===== config.mk =====
export PLATFORM = ihp-sg13g2
export DESIGN_NAME = gray_position_tracker
export DESIGN_NICKNAME = d
export VERILOG_FILES = /design/src/rtl/gray_position_tracker_pkg.sv /design/src/rtl/gray_position_tracker_gray2bin_2bit.sv /design/src/rtl/gray_position_tracker.sv
export SDC_FILE = /design/constraint.sdc
export NUM_CORES = 1
export LEC_CHECK = 0
export ABC_AREA = 0
export BUFFER_PORTS_ARGS = -buffer_cell sg13g2_buf_4
export CAP_MARGIN = 20
export CORE_AREA = 18 18 81 84
export CTS_BUF_LIST = sg13g2_buf_16
export DETAILED_ROUTE_END_ITERATION = 8
export DIE_AREA = 0 0 99 102
export HOLD_SLACK_MARGIN = 0.05
export PLACE_DENSITY_LB_ADDON = 0.15
export SETUP_SLACK_MARGIN = 0.05
export SYNTH_ARGS = -nofsm -noshare
export SYNTH_HDL_FRONTEND = slang
export SYNTH_HIERARCHICAL = 1
export SYNTH_SLANG_ARGS = --single-unit

===== constraint.sdc =====
create_clock -name clk -period 1.4 [get_ports clk]
set_input_delay 0.07 -clock clk [delete_from_list [all_inputs] [get_ports clk]]
set_output_delay 0.07 -clock clk [all_outputs]
set_load 0.02 [all_outputs]

===== src/rtl/gray_position_tracker_pkg.sv =====
// -----------------------------------------------------------------------------
// gray_position_tracker_pkg
//   Shared definitions for the 2-bit Gray position tracker:
//     - state_e      : tracker FSM state encoding
//     - step_kind_e  : classification of the binary difference between the new
//                      sample and the previous one (modulo 4)
//     - gray2bin     : 2-bit Gray-to-binary mapping (00=0, 01=1, 11=2, 10=3)
// -----------------------------------------------------------------------------
package gray_position_tracker_pkg;

    typedef enum logic [1:0] {
        ST_INIT  = 2'b00,
        ST_TRACK = 2'b01,
        ST_FAULT = 2'b10
    } state_e;

    // Encoded so the value equals (new_bin - prev_bin) mod 4; a cast from the
    // raw difference gives the step kind directly.
    typedef enum logic [1:0] {
        STEP_NONE    = 2'd0,
        STEP_UP      = 2'd1,
        STEP_ILLEGAL = 2'd2,
        STEP_DOWN    = 2'd3
    } step_kind_e;

    function automatic logic [1:0] gray2bin(input logic [1:0] gray);
        return {gray[1], gray[1] ^ gray[0]};
    endfunction

endpackage


===== src/rtl/gray_position_tracker_gray2bin_2bit.sv =====
// -----------------------------------------------------------------------------
// gray2bin_2bit
//   Purely combinational 2-bit Gray-to-binary converter.
//   Ports:
//     gray_i  [1:0]  Gray-coded input
//     bin_o   [1:0]  binary equivalent (00=0, 01=1, 11=2, 10=3)
// -----------------------------------------------------------------------------
module gray2bin_2bit
    import gray_position_tracker_pkg::*;
(
    input  logic [1:0] gray_i,
    output logic [1:0] bin_o
);

    assign bin_o = gray2bin(gray_i);

endmodule


===== src/rtl/gray_position_tracker.sv =====
// -----------------------------------------------------------------------------
// gray_position_tracker
//   Follows a 2-bit Gray counter and accumulates an up/down position. Each
//   qualified sample is compared against the previously accepted sample:
//   +1 in Gray order steps up, -1 steps down, no change is ignored, and a jump
//   of two (both bits flipped) is illegal and parks the block in FAULT until
//   clr_err is pulsed. All outputs are registered.
//   Ports:
//     clk      clock, rising edge
//     rst      asynchronous reset, active low
//     en       sample qualifier for gray_in
//     gray_in  [1:0]        Gray sample from upstream counter
//     clr_err  leave FAULT (ignored in other states)
//     bin_out  [1:0]        binary value of last accepted sample
//     pos      [POS_W-1:0]  position accumulator, wraps modulo 2^POS_W
//     dir      direction of last step (1=up, 0=down)
//     step     one-cycle pulse per accepted step
//     err      high while in FAULT
// -----------------------------------------------------------------------------
module gray_position_tracker
    import gray_position_tracker_pkg::*;
#(
    parameter int unsigned POS_W = 8
) (
    input  logic             clk,
    input  logic             rst,
    input  logic             en,
    input  logic [1:0]       gray_in,
    input  logic             clr_err,
    output logic [1:0]       bin_out,
    output logic [POS_W-1:0] pos,
    output logic             dir,
    output logic             step,
    output logic             err
);

    state_e           state_q, state_d;
    logic [1:0]       prev_q,  prev_d;
    logic [1:0]       bin_q,   bin_d;
    logic [POS_W-1:0] pos_q,   pos_d;
    logic             dir_q,   dir_d;
    logic             step_q,  step_d;
    logic             err_q,   err_d;

    logic [1:0]  sample_bin;
    logic [1:0]  prev_bin;
    step_kind_e  step_kind;

    gray2bin_2bit u_gray2bin (
        .gray_i (gray_in),
        .bin_o  (sample_bin)
    );

    assign prev_bin  = gray2bin(prev_q);
    assign step_kind = step_kind_e'(sample_bin - prev_bin);

    // NOTE: every signal written here gets a default first, so no path through
    // the case statements can leave a value unassigned and infer a latch.
    always_comb begin
        state_d = state_q;
        prev_d  = prev_q;
        bin_d   = bin_q;
        pos_d   = pos_q;
        dir_d   = dir_q;
        step_d  = 1'b0;

        unique case (state_q)
            ST_INIT: begin
                if (en) begin
                    prev_d  = gray_in;
                    bin_d   = sample_bin;
                    state_d = ST_TRACK;
                end
            end

            ST_TRACK: begin
                if (en) begin
                    unique case (step_kind)
                        STEP_NONE: ;
                        STEP_UP: begin
                            pos_d  = pos_q + POS_W'(1);
                            dir_d  = 1'b1;
                            step_d = 1'b1;
                            prev_d = gray_in;
                            bin_d  = sample_bin;
                        end
                        STEP_DOWN: begin
                            pos_d  = pos_q - POS_W'(1);
                            dir_d  = 1'b0;
                            step_d = 1'b1;
                            prev_d = gray_in;
                            bin_d  = sample_bin;
                        end
                        STEP_ILLEGAL: state_d = ST_FAULT;
                        default: ;
                    endcase
                end
            end

            ST_FAULT: begin
                // Samples are dropped here even when clr_err and en coincide;
                // INIT re-captures a fresh reference on the next qualified sample.
                if (clr_err) begin
                    state_d = ST_INIT;
                end
            end

            default: state_d = ST_INIT;
        endcase

        // err is registered from the next state so it rises with FAULT entry.
        err_d = (state_d == ST_FAULT);
    end

    // NOTE: sequential state uses non-blocking assignments so every register
    // samples the pre-edge values, independent of statement order.
    always_ff @(posedge clk or negedge rst) begin
        if (!rst) begin
            state_q <= ST_INIT;
            prev_q  <= 2'b00;
            bin_q   <= 2'b00;
            pos_q   <= '0;
            dir_q   <= 1'b1;
            step_q  <= 1'b0;
            err_q   <= 1'b0;
        end else begin
            state_q <= state_d;
            prev_q  <= prev_d;
            bin_q   <= bin_d;
            pos_q   <= pos_d;
            dir_q   <= dir_d;
            step_q  <= step_d;
            err_q   <= err_d;
        end
    end

    assign bin_out = bin_q;
    assign pos     = pos_q;
    assign dir     = dir_q;
    assign step    = step_q;
    assign err     = err_q;

endmodule


===== ihp-sg13g2_excerpts/config.mk =====
# Some lines of ihp-sg13g2/config.mk
# The design's config.mk overrides what is set with ?=.
export DONT_USE_CELLS += \
sg13g2_lgcp_1 \
sg13g2_sighold \
sg13g2_slgcp_1 \
sg13g2_dfrbp_2
export CORE_MARGIN ?= 17.5
export PLACE_DENSITY ?= 0.65
export MIN_ROUTING_LAYER    ?= Metal2
export MAX_ROUTING_LAYER    ?= Metal5

===== ihp-sg13g2_excerpts/tech.lef =====
# Some lines of ihp-sg13g2/lef/sg13g2_tech.lef
LAYER Metal1
  TYPE ROUTING ;
  DIRECTION HORIZONTAL ;
  PITCH 0.42 ;
  WIDTH 0.16 ;
END Metal1
LAYER Metal2
  TYPE ROUTING ;
  DIRECTION VERTICAL ;
  PITCH 0.48 ;
  WIDTH 0.20 ;
END Metal2
LAYER Metal3
  TYPE ROUTING ;
  DIRECTION HORIZONTAL ;
  PITCH 0.42 ;
  WIDTH 0.20 ;
END Metal3
LAYER Metal4
  TYPE ROUTING ;
  DIRECTION VERTICAL ;
  PITCH 0.48 ;
  WIDTH 0.20 ;
END Metal4
LAYER Metal5
  TYPE ROUTING ;
  DIRECTION HORIZONTAL ;
  PITCH 0.42 ;
  WIDTH 0.20 ;
END Metal5
# Some lines of ihp-sg13g2/lef/sg13g2_stdcell.lef
SITE CoreSite
  CLASS CORE ;
  SIZE 0.48 BY 3.78 ;
END CoreSite

===== ihp-sg13g2_excerpts/setRC.tcl =====
# Some lines of ihp-sg13g2/setRC.tcl
# Resistance in kohm and capacitance in pF, per um of wire. Final timing uses extracted values instead.
set_layer_rc -layer Metal2 -resistance 2.53519E-03 -capacitance 1.69121E-04
set_layer_rc -layer Metal3 -resistance 1.54329E-03 -capacitance 1.82832E-04
set_layer_rc -layer Metal4 -resistance 6.31424E-04 -capacitance 1.66454E-04
set_layer_rc -layer Metal5 -resistance 6.84051E-04 -capacitance 8.57431E-05
set_wire_rc -signal -resistance 2.07259E-03 -capacitance 1.73072E-04
set_wire_rc -clock -resistance 2.48603E-03 -capacitance 1.44812E-04

===== ihp-sg13g2_excerpts/cells.lib =====
/* An excerpt, not the whole library; the values are those that the flow read. It holds, for a
   selection of cell families, the type with the most instances after synthesis of run 1. It also
   covers part of the worst setup path after layout of run 1. Some of that path's arcs have their
   delay table, in full. Of an arc's conditions, only those that set its delay on the path are kept.
   The other tables are samples, cut to their first index points. Everything else is left out. */
/* ihp-sg13g2/lib/sg13g2_stdcell_typ_1p20V_25C.lib */
library (sg13g2_stdcell_typ_1p20V_25C) {
  delay_model : table_lookup;
  capacitive_load_unit (1,pf);
  leakage_power_unit : "1pW";
  time_unit : "1ns";
  voltage_unit : "1V";
  nom_temperature : 25;
  nom_voltage : 1.2;
  operating_conditions (sg13g2_stdcell_typ_1p20V_25C) {
    process : 1;
    temperature : 25;
    voltage : 1.2;
  }
  power_lut_template (POWER_7x7ds1) {
    variable_1 : input_transition_time;
    variable_2 : total_output_net_capacitance;
  }
  lu_table_template (TIMING_DELAY_7x7ds1) {
    variable_1 : input_net_transition;
    variable_2 : total_output_net_capacitance;
  }
  power_lut_template (passive_POWER_7x1ds1) {
    variable_1 : input_transition_time;
  }
  cell (sg13g2_dfrbpq_1) {
    area : 48.9888;
    cell_leakage_power : 510.516;
    pin (Q) {
      direction : "output";
      function : "IQ";
      max_capacitance : 0.3;
    }
    pin (CLK) {
      direction : "input";
      capacitance : 0.00276968;
      internal_power () {
        rise_power (passive_POWER_7x1ds1) {
          index_1 ("0.0186, 0.0966, 0.174");
          values ( \
            "0.0110468, 0.0106605, 0.0106869" \
          );
        }
      }
    }
    pin (D) {
      direction : "input";
      capacitance : 0.00141962;
    }
    pin (RESET_B) {
      direction : "input";
      capacitance : 0.00508666;
    }
    ff (IQ,IQN) {
      clear : "RESET_B'";
      clocked_on : "CLK";
      next_state : "D";
    }
  }
  cell (sg13g2_mux2_1) {
    area : 18.144;
    cell_leakage_power : 246.339;
    pin (X) {
      direction : "output";
      function : "(!S*A0)+(S*A1)";
      max_capacitance : 0.3;
      timing () {
        related_pin : "S";
        timing_sense : negative_unate;
        timing_type : combinational;
        when : "(A0 * !A1)";
        cell_fall (TIMING_DELAY_7x7ds1) {
          index_1 ("0.0186, 0.0966, 0.174, 0.3294, 0.6408, 1.263, 2.5074");
          index_2 ("0.001, 0.0234, 0.039, 0.0648, 0.108, 0.18, 0.3");
          values ( \
            "0.138607, 0.204684, 0.240811, 0.299048, 0.395457, 0.555442, 0.821987", \
            "0.171992, 0.237997, 0.274246, 0.332492, 0.428918, 0.58914, 0.855724", \
            "0.193266, 0.259153, 0.295551, 0.353757, 0.450214, 0.610351, 0.876965", \
            "0.223782, 0.289763, 0.326061, 0.384371, 0.480781, 0.640974, 0.90745", \
            "0.268417, 0.334422, 0.370815, 0.429111, 0.525507, 0.685743, 0.952196", \
            "0.330238, 0.396961, 0.433315, 0.491585, 0.588106, 0.748273, 1.01484", \
            "0.412935, 0.481315, 0.517845, 0.576458, 0.672935, 0.833431, 1.0999" \
          );
        }
      }
    }
    pin (A0) {
      direction : "input";
      capacitance : 0.00278055;
    }
    pin (A1) {
      direction : "input";
      capacitance : 0.00288461;
    }
    pin (S) {
      direction : "input";
      capacitance : 0.00505031;
    }
  }
  cell (sg13g2_nor2b_1) {
    area : 9.072;
    cell_leakage_power : 130.258;
    pin (Y) {
      direction : "output";
      function : "!(A+!B_N)";
      max_capacitance : 0.3;
    }
    pin (A) {
      direction : "input";
      capacitance : 0.00292348;
    }
    pin (B_N) {
      direction : "input";
      capacitance : 0.00226593;
    }
  }
  cell (sg13g2_nor3_1) {
    area : 9.072;
    pin (Y) {
      direction : "output";
      function : "!(A+B+C)";
      max_capacitance : 0.3;
      timing () {
        related_pin : "B";
        timing_sense : negative_unate;
        timing_type : combinational;
        cell_rise (TIMING_DELAY_7x7ds1) {
          index_1 ("0.0186, 0.0966, 0.174, 0.3294, 0.6408, 1.263, 2.5074");
          index_2 ("0.001, 0.0234, 0.039, 0.0648, 0.108, 0.18, 0.3");
          values ( \
            "0.0713288, 0.270165, 0.406929, 0.632144, 1.00944, 1.63824, 2.68612", \
            "0.0964829, 0.298894, 0.436026, 0.66196, 1.03993, 1.66866, 2.71678", \
            "0.112423, 0.325133, 0.462346, 0.688677, 1.06671, 1.69619, 2.74478", \
            "0.133441, 0.375226, 0.51581, 0.743072, 1.12124, 1.75103, 2.80035", \
            "0.161297, 0.45986, 0.614888, 0.851935, 1.23404, 1.86441, 2.91316", \
            "0.203621, 0.587076, 0.772111, 1.03961, 1.44614, 2.08793, 3.13766", \
            "0.268895, 0.768212, 1.00489, 1.33168, 1.80298, 2.50073, 3.58586" \
          );
        }
      }
    }
    pin (A) {
      direction : "input";
      capacitance : 0.00301098;
    }
    pin (B) {
      direction : "input";
      capacitance : 0.00302226;
    }
    pin (C) {
      direction : "input";
      capacitance : 0.00289876;
    }
  }
  cell (sg13g2_o21ai_1) {
    area : 9.072;
    cell_leakage_power : 126.64;
    pin (Y) {
      direction : "output";
      function : "!((A1+A2)*B1)";
      max_capacitance : 0.3;
    }
    pin (A1) {
      direction : "input";
      capacitance : 0.00337155;
    }
    pin (A2) {
      direction : "input";
      capacitance : 0.0033406;
    }
    pin (B1) {
      direction : "input";
      capacitance : 0.00320963;
    }
  }
  cell (sg13g2_xnor2_1) {
    area : 14.5152;
    cell_leakage_power : 194.767;
    pin (Y) {
      direction : "output";
      function : "!(A^B)";
      max_capacitance : 0.3;
      timing () {
        related_pin : "B";
        timing_sense : positive_unate;
        timing_type : combinational;
        when : "A";
        cell_fall (TIMING_DELAY_7x7ds1) {
          index_1 ("0.0186, 0.0966, 0.174, 0.3294, 0.6408, 1.263, 2.5074");
          index_2 ("0.001, 0.0234, 0.039, 0.0648, 0.108, 0.18, 0.3");
          values ( \
            "0.0719399, 0.16319, 0.226812, 0.332832, 0.510714, 0.807499, 1.30246", \
            "0.103958, 0.197621, 0.261463, 0.36738, 0.544958, 0.841922, 1.3369", \
            "0.124748, 0.219568, 0.283388, 0.389361, 0.566959, 0.863857, 1.35867", \
            "0.154555, 0.252014, 0.315671, 0.421833, 0.598694, 0.895938, 1.39053", \
            "0.19492, 0.296388, 0.360298, 0.466335, 0.643191, 0.939194, 1.43381", \
            "0.244924, 0.354675, 0.419307, 0.524735, 0.701758, 0.997893, 1.49123", \
            "0.304219, 0.432399, 0.497355, 0.60497, 0.782212, 1.07803, 1.5721" \
          );
        }
      }
      internal_power () {
        related_pin : "B";
        rise_power (POWER_7x7ds1) {
          index_1 ("0.0186, 0.0966, 0.174");
          index_2 ("0.001, 0.0234, 0.039");
          values ( \
            "0.00795466, 0.0079216, 0.00774113", \
            "0.00761747, 0.00777512, 0.00773681", \
            "0.00762305, 0.00778906, 0.00773407" \
          );
        }
      }
    }
    pin (A) {
      direction : "input";
      capacitance : 0.00562179;
    }
    pin (B) {
      direction : "input";
      capacitance : 0.00508831;
    }
  }
}

# Word level (Yosys, flattened, before mapping)

Cells that the tools add are included.

Output and inout bits: 13
Input bits: 6
Memory bits (read-only): 0
Memories kept: 0
Register bits after elaboration: 17
Word-level logic and storage cells: 45
Latch bits: 0
Bits in writable memories: 0

Reductions and logical operators: 6
Add/subtract/negate cells: 3
Bitwise operators: 2
Muxes and demuxes: 18
Order comparisons: 0
Equal/unequal tests: 9
Multiply operators: 0
Shift-type cells: 0
Divide/modulo/power cells: 0

Operators by type and width:

| kind                                                                | count |
|---|---|
| 2-bit two-way mux                                                   | 10 |
| 8-bit one-hot mux with 2 select lines                               | 1 |
| 8-bit by 1-bit adder with 8-bit output (second input constant)      | 1 |
| 2-bit == test (second input constant)                               | 4 |
| 2-bit one-hot mux with 2 select lines                               | 2 |
| 8-bit by 1-bit subtractor with 8-bit output (second input constant) | 1 |
| 2-bit != test (second input constant)                               | 3 |
| 2-bit one-hot mux with 3 select lines                               | 1 |
| 2-bit by 1-bit == test with 1-bit output (second input constant)    | 2 |
| 4-bit AND reduction                                                 | 1 |
| 2-bit nonzero test                                                  | 2 |
| 1-bit two-way mux                                                   | 3 |
| 3-bit AND reduction                                                 | 1 |
| 2-bit logical NOT                                                   | 1 |
| 1-bit one-hot mux with 2 select lines                               | 1 |
| 2-bit OR reduction                                                  | 1 |
| 2-bit subtractor                                                    | 1 |
| 1-bit XOR                                                           | 2 |

# Depth between registers and ports, before layout

Gate-level depths: netlist of run 1.

Depth in word-level cells: 7
Depth in mapped cells: 6

# Cells and area by module

The synthesis of run 1 kept the hierarchy.

By module, submodules not included:

| module                | instances | area an instance (um^2) | cells each |
|---|---|---|---|
| gray_position_tracker | 1         | 1,531.3                 | 81 |
| gray2bin_2bit         | 1         | 21.8                    | 2 |

# Least setup slack after synthesis of run 1

No wires, ideal clock.

Kind: input-to-reg
From: in gray_in[0]
To: reg pos_q[6] (netlist: pos[6])
Setup slack: 0.318 ns
Setup time: 0.125 ns
Required time: 1.275 ns
Arrival: 0.957 ns
Stages: 6
Buffers on the path: 0
Cells stage by stage: xor2_1 > xnor2_1 > mux2_1 > nor3_1 > a22oi_1 > xnor2_1

Cells in the longest elaborated chain, start to end: 5
Elaborated cells between the ends (all ways): 7

Ends and longest elaborated chain:

| element                                                                   | RTL line                        | RTL |
|---|---|---|
| start: declaration                                                        | gray_position_tracker.sv:28     | `input logic [1:0] gray_in,` |
| 1-bit XOR (*)                                                             | gray_position_tracker_pkg.sv:27 | `return {gray[1], gray[1] ^ gray[0]};` |
| 2-bit subtractor (*)                                                      | gray_position_tracker.sv:55     | `assign step_kind = step_kind_e'(sample_bin - prev_bin);` |
| 2-bit == test or 2-bit by 1-bit == test with 1-bit output (tied branches) | gray_position_tracker.sv:78     | `unique case (step_kind)` |
| 2-bit nonzero test (no line)                                              | n/a                             |  |
| 3-bit AND reduction (no line)                                             | n/a                             |  |
| end signal: assignment                                                    | gray_position_tracker.sv:130    | `pos_q <= pos_d;` |
| end: declaration                                                          | gray_position_tracker.sv:40     | `logic [POS_W-1:0] pos_q, pos_d;` |

Every way passes the cells marked *; elsewhere a longest branch is shown, timed or not.
A chain may end at the register's enable or synchronous reset.

# Worst setup path after layout of run 1

From: reg prev_q[1]
To: reg pos_q[7] (netlist: pos[7])

Cells in the longest elaborated chain, start to end: 5
Elaborated cells between the ends (all ways): 7

Ends and longest elaborated chain:

| element                                                                   | RTL line                        | RTL |
|---|---|---|
| start: declaration                                                        | gray_position_tracker.sv:38     | `logic [1:0] prev_q, prev_d;` |
| start signal: assignment                                                  | gray_position_tracker.sv:128    | `prev_q <= prev_d;` |
| 1-bit XOR                                                                 | gray_position_tracker_pkg.sv:27 |  |
| 2-bit subtractor (*)                                                      | gray_position_tracker.sv:55     |  |
| 2-bit == test or 2-bit by 1-bit == test with 1-bit output (tied branches) | gray_position_tracker.sv:78     |  |
| 2-bit nonzero test (no line)                                              | n/a                             |  |
| 3-bit AND reduction (no line)                                             | n/a                             |  |

Marks and branches as above.

# The excerpt's cells in the synthesized netlist of run 1

Cells by type:

| library cell     | count | area of all instances (um^2) |
|---|---|---|
| dfrbpq_1         | 16    | 783.8 |
| xnor2_1          | 10    | 145.2 |
| mux2_1           | 6     | 108.9 |
| nor2b_1          | 5     | 45.4 |
| o21ai_1          | 5     | 45.4 |
| nor3_1           | 4     | 36.3 |
| other types (18) | 37    | 388.2 |
| all cells        | 83    | 1,553.1 |

# Worst setup path after layout of run 1, arc by arc

Extracted parasitics: loads include the wires, and delays are computed at the effective capacitance, not at the whole load.

Kind: reg-to-reg
Clock arrival at the launching flip-flop: 0.1303 ns

Arcs:

| library cell | arc      | edge in and out | wire delay to the input (ns) | input slew (ns) | fanout | output load (pF) | cell delay (ns) | arrival at the output (ns) |
|---|---|---|---|---|---|---|---|---|
| dfrbpq_1     | CLK -> Q | rise -> rise    | 0.0000                       | 0.0199          | 5      | 0.0257           | 0.2285          | 0.3588 |
| xnor2_1      | A -> Y   | rise -> rise    | 0.0002                       | 0.1102          | 2      | 0.0120           | 0.1527          | 0.5116 |
| mux2_1       | S -> X   | rise -> fall    | 0.0001                       | 0.1414          | 5      | 0.0214           | 0.2441          | 0.7558 |
| nor3_1       | B -> Y   | fall -> rise    | 0.0002                       | 0.0909          | 3      | 0.0132           | 0.2043          | 0.9602 |
| a22oi_1      | A1 -> Y  | rise -> fall    | 0.0001                       | 0.1974          | 1      | 0.0075           | 0.1375          | 1.0978 |
| xnor2_1      | B -> Y   | fall -> fall    | 0.0001                       | 0.0954          | 1      | 0.0017           | 0.1064          | 1.2043 |

Arrival: 1.2043 ns
Required time: 1.4118 ns
Setup slack: 0.2075 ns

==> reports/results.tsv, run 1 <==
metric	value	unit
vdd_drop_max	6.933	mV
setup_tns	0	ns
place_hpwl	1887	µm
relSlewSlack	89.48	%
drtIter0Drc	23	
vias_per_cell	5.725	
critical_path_arrival	1.20	ns
port_buffers	18	
ios	19	
path_buf_inv	0	
antenna_found_initial	0	
die_w	99	µm
grt_pass1_vias	656	
start_util	38.73	%
synthTopCellsByArea	dfrbpq_1 50%, xnor2_1 9.3%, mux2_1 7.0%	
yosys.area.top_type	dfrbpq_1	
cp_data_required_time	1.41	ns
tap_cells	0	
grt.overflow.total	0	
max_stage_delay	0.24	ns
vias	624	
die_area	10100	µm²
fill_cells	225	
avgSynthCellArea	18.71	µm²
cts_setup_buffers	0	
rsz0062_at_grt	no	
drive_gt1_share	25.69	%
cts_inserted_buffers	5	
fin_skew	0.0007791	ns
fin_util	51.45	%
nNetsFinal	117	
postSynthCellCount	83	
p_leak	138.4	nW
gp_routability_congestion	0.4555	
end_kind	flop	
clkSinkCount	16	
ant_nets	0	
critical_path.top_delay_family	XOR/XNOR gates	
path_clk_slew	0.02	ns
slowest_stage	mux2_1	
rows	17	
grt_max_degree	9	
crit_path_max_fanout	5	
power-per-cell-area	1214	nW/µm²
grt_use_total	3.703	%
synthesis.area	1553	µm²
yosys.cell_types.count	24	
max_freq	0.8386	GHz
dr.pass1.iters	3	
diodes	0	
chipHeight	102	µm
seq_area_frac_synth	50.47	%
clock_latency	0.13	ns
hold_viol	0	
startpoint_type	flop	
clockRootBuffer	buf_16	
grt_first_pass_wirelength	3981	µm
path_cells	xnor2_1 > mux2_1 > nor3_1 > a22oi_1 > xnor2_1	
hold_class	in2async	
cts_buffer_depth	2	
syn_nets	89	
tightest_slew	0.2639	ns
ys_ff_latch	16	
status	completed	
yosysTopAreaCellShare	50.47	%
wire_per_inst	22.06	µm
coreArea	4010	µm²
drv_slew	0	
drv_fanout	0	
htree_levels	2	
fin_crit	1.192	ns
tritoncts	done	
crit_top_cell	xnor2_1	
wl	2404	µm
drc	0	
critical_path_class	reg2reg	
hold_buffers	0	
cts_resized	0	
yosysWarningCount	4	
drv_cap	0	
fin_crit_sh	85.18	%
area_growth	32.83	%
setup_viol	0	
==> final timing paths <==
check                                      startpoint               endpoint  slack (ns)  depth (start not counted)
worst max-delay path            prev_q[1]$_DFFE_PN0P_     pos[7]$_DFFE_PN0P_        0.21                          5
worst max register to register  prev_q[1]$_DFFE_PN0P_     pos[7]$_DFFE_PN0P_        0.21                          5
min in group clk                              clr_err          err$_DFF_PN0_        0.15                          3
worst min-delay path                              rst  prev_q[1]$_DFFE_PN0P_        0.11                          1
worst min register to register     pos[7]$_DFFE_PN0P_     pos[7]$_DFFE_PN0P_        0.28                          1
max in group asynchronous                         rst        dir$_DFFE_PN1P_        1.00                          2
==> worst register-to-register path: stages (launching register included) <==
cell and delay (ns):
dfrbpq_1 0.23, xnor2_1 0.15, mux2_1 0.24, nor3_1 0.20, a22oi_1 0.14, xnor2_1 0.11
==> cell families (layout without fill, tap and decap cells) <==
family          Yosys count  count (layout)  share of synthesized area [%]
buf+inv                   4              30                          1.519
xor+xnor                 13              13                          12.15
mux                       8               8                          9.580
simple gates             33              33                          20.44
flops                    16              16                          50.47
compound gates            9               9                          5.837
==> power by group <==
group          total, mW  internal, mW  switching (mW)
sequential          1.06         0.908           0.153
clock              0.679         0.518           0.160
combinational      0.764         0.424           0.340
total               2.50          1.85           0.654
==> placed cells by master, fill, tap and decap left out, types with 2 or more instances in the layout <==
cell type   n
nor2b_1     5
buf_1       4
nand2b_1    4
mux2_1      6
and2_1      3
dfrbpq_1   16
a22oi_1     2
xor2_1      3
nor4_1      3
buf_4      18
mux2_2      2
nand3b_1    2
buf_16      5
nor3_1      4
xnor2_1    10
inv_1       3
o21ai_1     5
nor2_1      3
nand2_1     4
==> layer usage <==
metal,share of wire (%),wire length [µm],up-vias,GRT usage [%]
Metal2,57,1374,269,9.403
Metal5,0,0,-,0
Metal3,43,1028,2,5.760
Metal1,-,-,353,-
Metal4,0.083,2,0,0
==> registers in the layout (all words and copies together) (netlist names) <==
| name | cells |
|---|---|
| state_q | 1 |
| pos | 8 |
| bin_out | 2 |
| dir | 1 |
| step | 1 |
| err | 1 |
| prev_q | 2 |
==> metrics by stage <==
stage                     hold WS [ns]  worst slack [ns]  total power [mW]  instances  cell area (µm²)
after global routing            0.1084           0.06278             2.627        109             2063
after detailed placement        0.2469           0.08322             1.844        104             1836
after global placement          0.2465            0.1472             1.837        104             1836
after CTS                       0.1075            0.2013             2.530        109             2063
after floorplan                 0.1670            0.3180             1.543         83             1553
final                           0.1125            0.2075             2.505        109             2063
==> cell usage after synthesis, drive strengths merged <==
| cell type | number |
|---|---|
| dfrbpq | 16 |
| xnor2 | 10 |
| mux2 | 8 |
| nor2b | 5 |
| o21ai | 5 |
| nand2 | 4 |
| nand2b | 4 |
| nor2 | 4 |
| nor3 | 4 |
| and2 | 3 |
| inv | 3 |
| nor4 | 3 |
| xor2 | 3 |
| a21oi | 2 |
| a22oi | 2 |
| and4 | 2 |
| nand3b | 2 |
| and3 | 1 |
| buf | 1 |
| nand3 | 1 |
==> final cells by class <==
cell class	count	area, µm²	area share, %
clock buffer	5	226.8	10.99
sequential	16	783.8	37.99
multi-input combinational	63	745.7	36.15
timing repair buffer	22	290.3	14.07
inverter	3	16.33	0.7916
Power figures use the tool's default switching activity.
==> inputs of run 2 (changes only) <==
- MAX_ROUTING_LAYER: default -> Metal4
==> run 2 against run 1 <==
Effect of this change:
- clock skew hardly changed
- register-to-register slack hardly changed
- sequential power hardly changed
- global-route usage is 1.4 points higher
- die area stayed put
- sequential share of layout area stayed put
- clock power is 0.6% lower
- clock-buffer cell count stayed put
- routed wire length is 0.54% lower
- flip-flop and latch count stayed put
- first-iteration DRC count is 4.3% higher
- critical path depth stayed put
==> reports/results.tsv, run 2 (synthesis gave the netlist of run 1 again) <==
metric	value	unit	change
end_kind	flop		
wl_metal2	1355	µm	-1.4%
critical_path_arrival	1.20	ns	about the same
tap_cells	0		unchanged
final_cell_mix	18 x buf_4, 16 x dfrbpq_1, 10 x xnor2_1		
wl_metal4	2	µm	unchanged
setup_viol	0		unchanged
final_common_cell	buf_4		
power	2.502	mW	-0.12%
clock_latency	0.13	ns	about the same
wl	2391	µm	-0.54%
crit_start	prev_q[1]$_DFFE_PN0P_		
clockRootBuffer	buf_16		
gp_routability_congestion	0.5606		+23%
r2r_slack	0.21	ns	about the same
place_hpwl	1887	µm	unchanged
drc	0		unchanged
fin_crit	1.190	ns	-0.002657 ns
dr.max_layer_used	Metal4		
clkSinkCount	16		unchanged
drv_slew	0		unchanged
nNetsFinal	117		unchanged
instances_no_fill	109		unchanged
combPwrFrac	30.6	%	about the same
hold_buffers	0		unchanged
ant_nets	0		unchanged
dr.pass1.iters	3		unchanged
power-per-cell-area	1213	nW/µm²	-0.12%
rsz0062_at_grt	no		
crit_top_cell	xnor2_1		
tightest_slew	0.2646	ns	+0.0007124 ns
wire_per_inst	21.94	µm	-0.54%
cts_inserted_buffers	5		unchanged
drv_fanout	0		unchanged
startpoint_type	flop		
cp_data_required_time	1.41	ns	about the same
drv_cap	0		unchanged
drive_gt1_share	25.69	%	unchanged
vias	622		-0.32%
seqPwrFrac	42.4	%	about the same
die_area	10100	µm²	unchanged
critical_path_class	reg2reg		
cts_setup_buffers	0		unchanged
relSlewSlack	89.45	%	about the same
drtIter0Drc	24		+4.3%
setup_tns	0	ns	unchanged
hold_viol	0		unchanged
path_cells	xnor2_1 > mux2_1 > nor3_1 > a22oi_1 > xnor2_1		
chipHeight	102	µm	unchanged
grt_use_total	5.112	%	+1.4 points
start_util	38.73	%	unchanged
cts_buffer_depth	2		unchanged
path_clk_slew	0.02	ns	about the same
fin_util	51.45	%	unchanged
coreArea	4010	µm²	unchanged
p_sw_share	26.01	%	-0.083 points
max_stage_delay	0.25	ns	about the same
crit_path_max_fanout	5		unchanged
dp.cells	104		unchanged
grt_first_pass_wirelength	3988	µm	+0.18%
p_leak	138.4	nW	unchanged
tritoncts	done		
switchingPower	650.8	µW	-0.43%
slowest_stage	mux2_1		
grt_pass1_vias	657		+0.15%
htree_levels	2		unchanged
largest_reg_flops	8		unchanged
rows	17		unchanged
ios	19		unchanged
cts_resized	0		unchanged
grt_max_degree	9		unchanged
regToRegStartpoint	prev_q[1]$_DFFE_PN0P_		
area_growth	32.83	%	unchanged
status	completed		
grt.overflow.total	0		unchanged
antenna_found_initial	0		unchanged
hold_class	in2async		
dr_wl_metal3	1033	µm	+0.49%
vdd_drop_max	6.918	mV	-0.21%
vias_per_cell	5.706		-0.32%
port_buffers	18		unchanged
die_w	99	µm	unchanged
fin_skew	0.0003418	ns	-0.0004374 ns
internal-power	1.851	mW	about the same
clock_power_share	27.0	%	about the same
max_freq	0.8405	GHz	+0.22%
fin_crit_sh	84.99	%	-0.19 points
diodes	0		unchanged
-- run 2: cell counts in the layout (fill, tap and decap cells not counted) --
No cell type changed its count.
-- run 2: area by class of cell --
| class | instances | area [µm²] |
|---|---|---|
| multi-input combinational | 63 | 745.7 |
| fill | 225 | 1947 |
| clock buffer | 5 | 226.8 |
| timing repair buffer | 22 | 290.3 |
| sequential | 16 | 783.8 |
| inverter | 3 | 16.33 |
-- run 2: routing by layer --
metal	global-route usage (%)	up-vias
Metal1	-	352
Metal2	9.403	268
Metal3	5.760	2
Metal4	0	0
Metal5	-	-
-- run 2: power groups by stage --
stage               sequential (mW)  clock [mW]  combinational (mW)
finish                         1.06       0.675               0.765
global route                   1.09       0.704               0.835
CTS                            1.06       0.686               0.780
detailed placement             1.07           0               0.775
global placement               1.06           0               0.774
floorplan                      1.11           0               0.428
-- run 2: path summary, 6_finish.rpt --
kind / endpoint / cells past startpoint
worst max-delay path: pos[7]$_DFFE_PN0P_ / 5
worst min-delay path: prev_q[1]$_DFFE_PN0P_ / 1
worst max register to register: pos[7]$_DFFE_PN0P_ / 5
worst min register to register: pos[7]$_DFFE_PN0P_ / 1
max in group asynchronous: dir$_DFFE_PN1P_ / 2
min in group clk: err$_DFF_PN0_ / 3
-- run 2: worst max-delay path, delay by kind of cell, from the launching register on --
family           cells  cell delay, ns
XOR/XNOR             2            0.26
multiplexers         1            0.25
AND/OR/NAND/NOR      1            0.20
AO/OA/AOI/OAI        1            0.14
flip-flops           1            0.23
-- run 2: per-stage QoR --
step / area, µm² / hold slack, ns / setup slack, ns
final: 2063 / 0.1126 / 0.2102
after floorplan: 1553 / 0.1670 / 0.3180
after detailed placement: 1836 / 0.2469 / 0.08322
after global placement: 1836 / 0.2465 / 0.1472
after CTS: 2063 / 0.1075 / 0.2013
after global routing: 2063 / 0.1084 / 0.06278
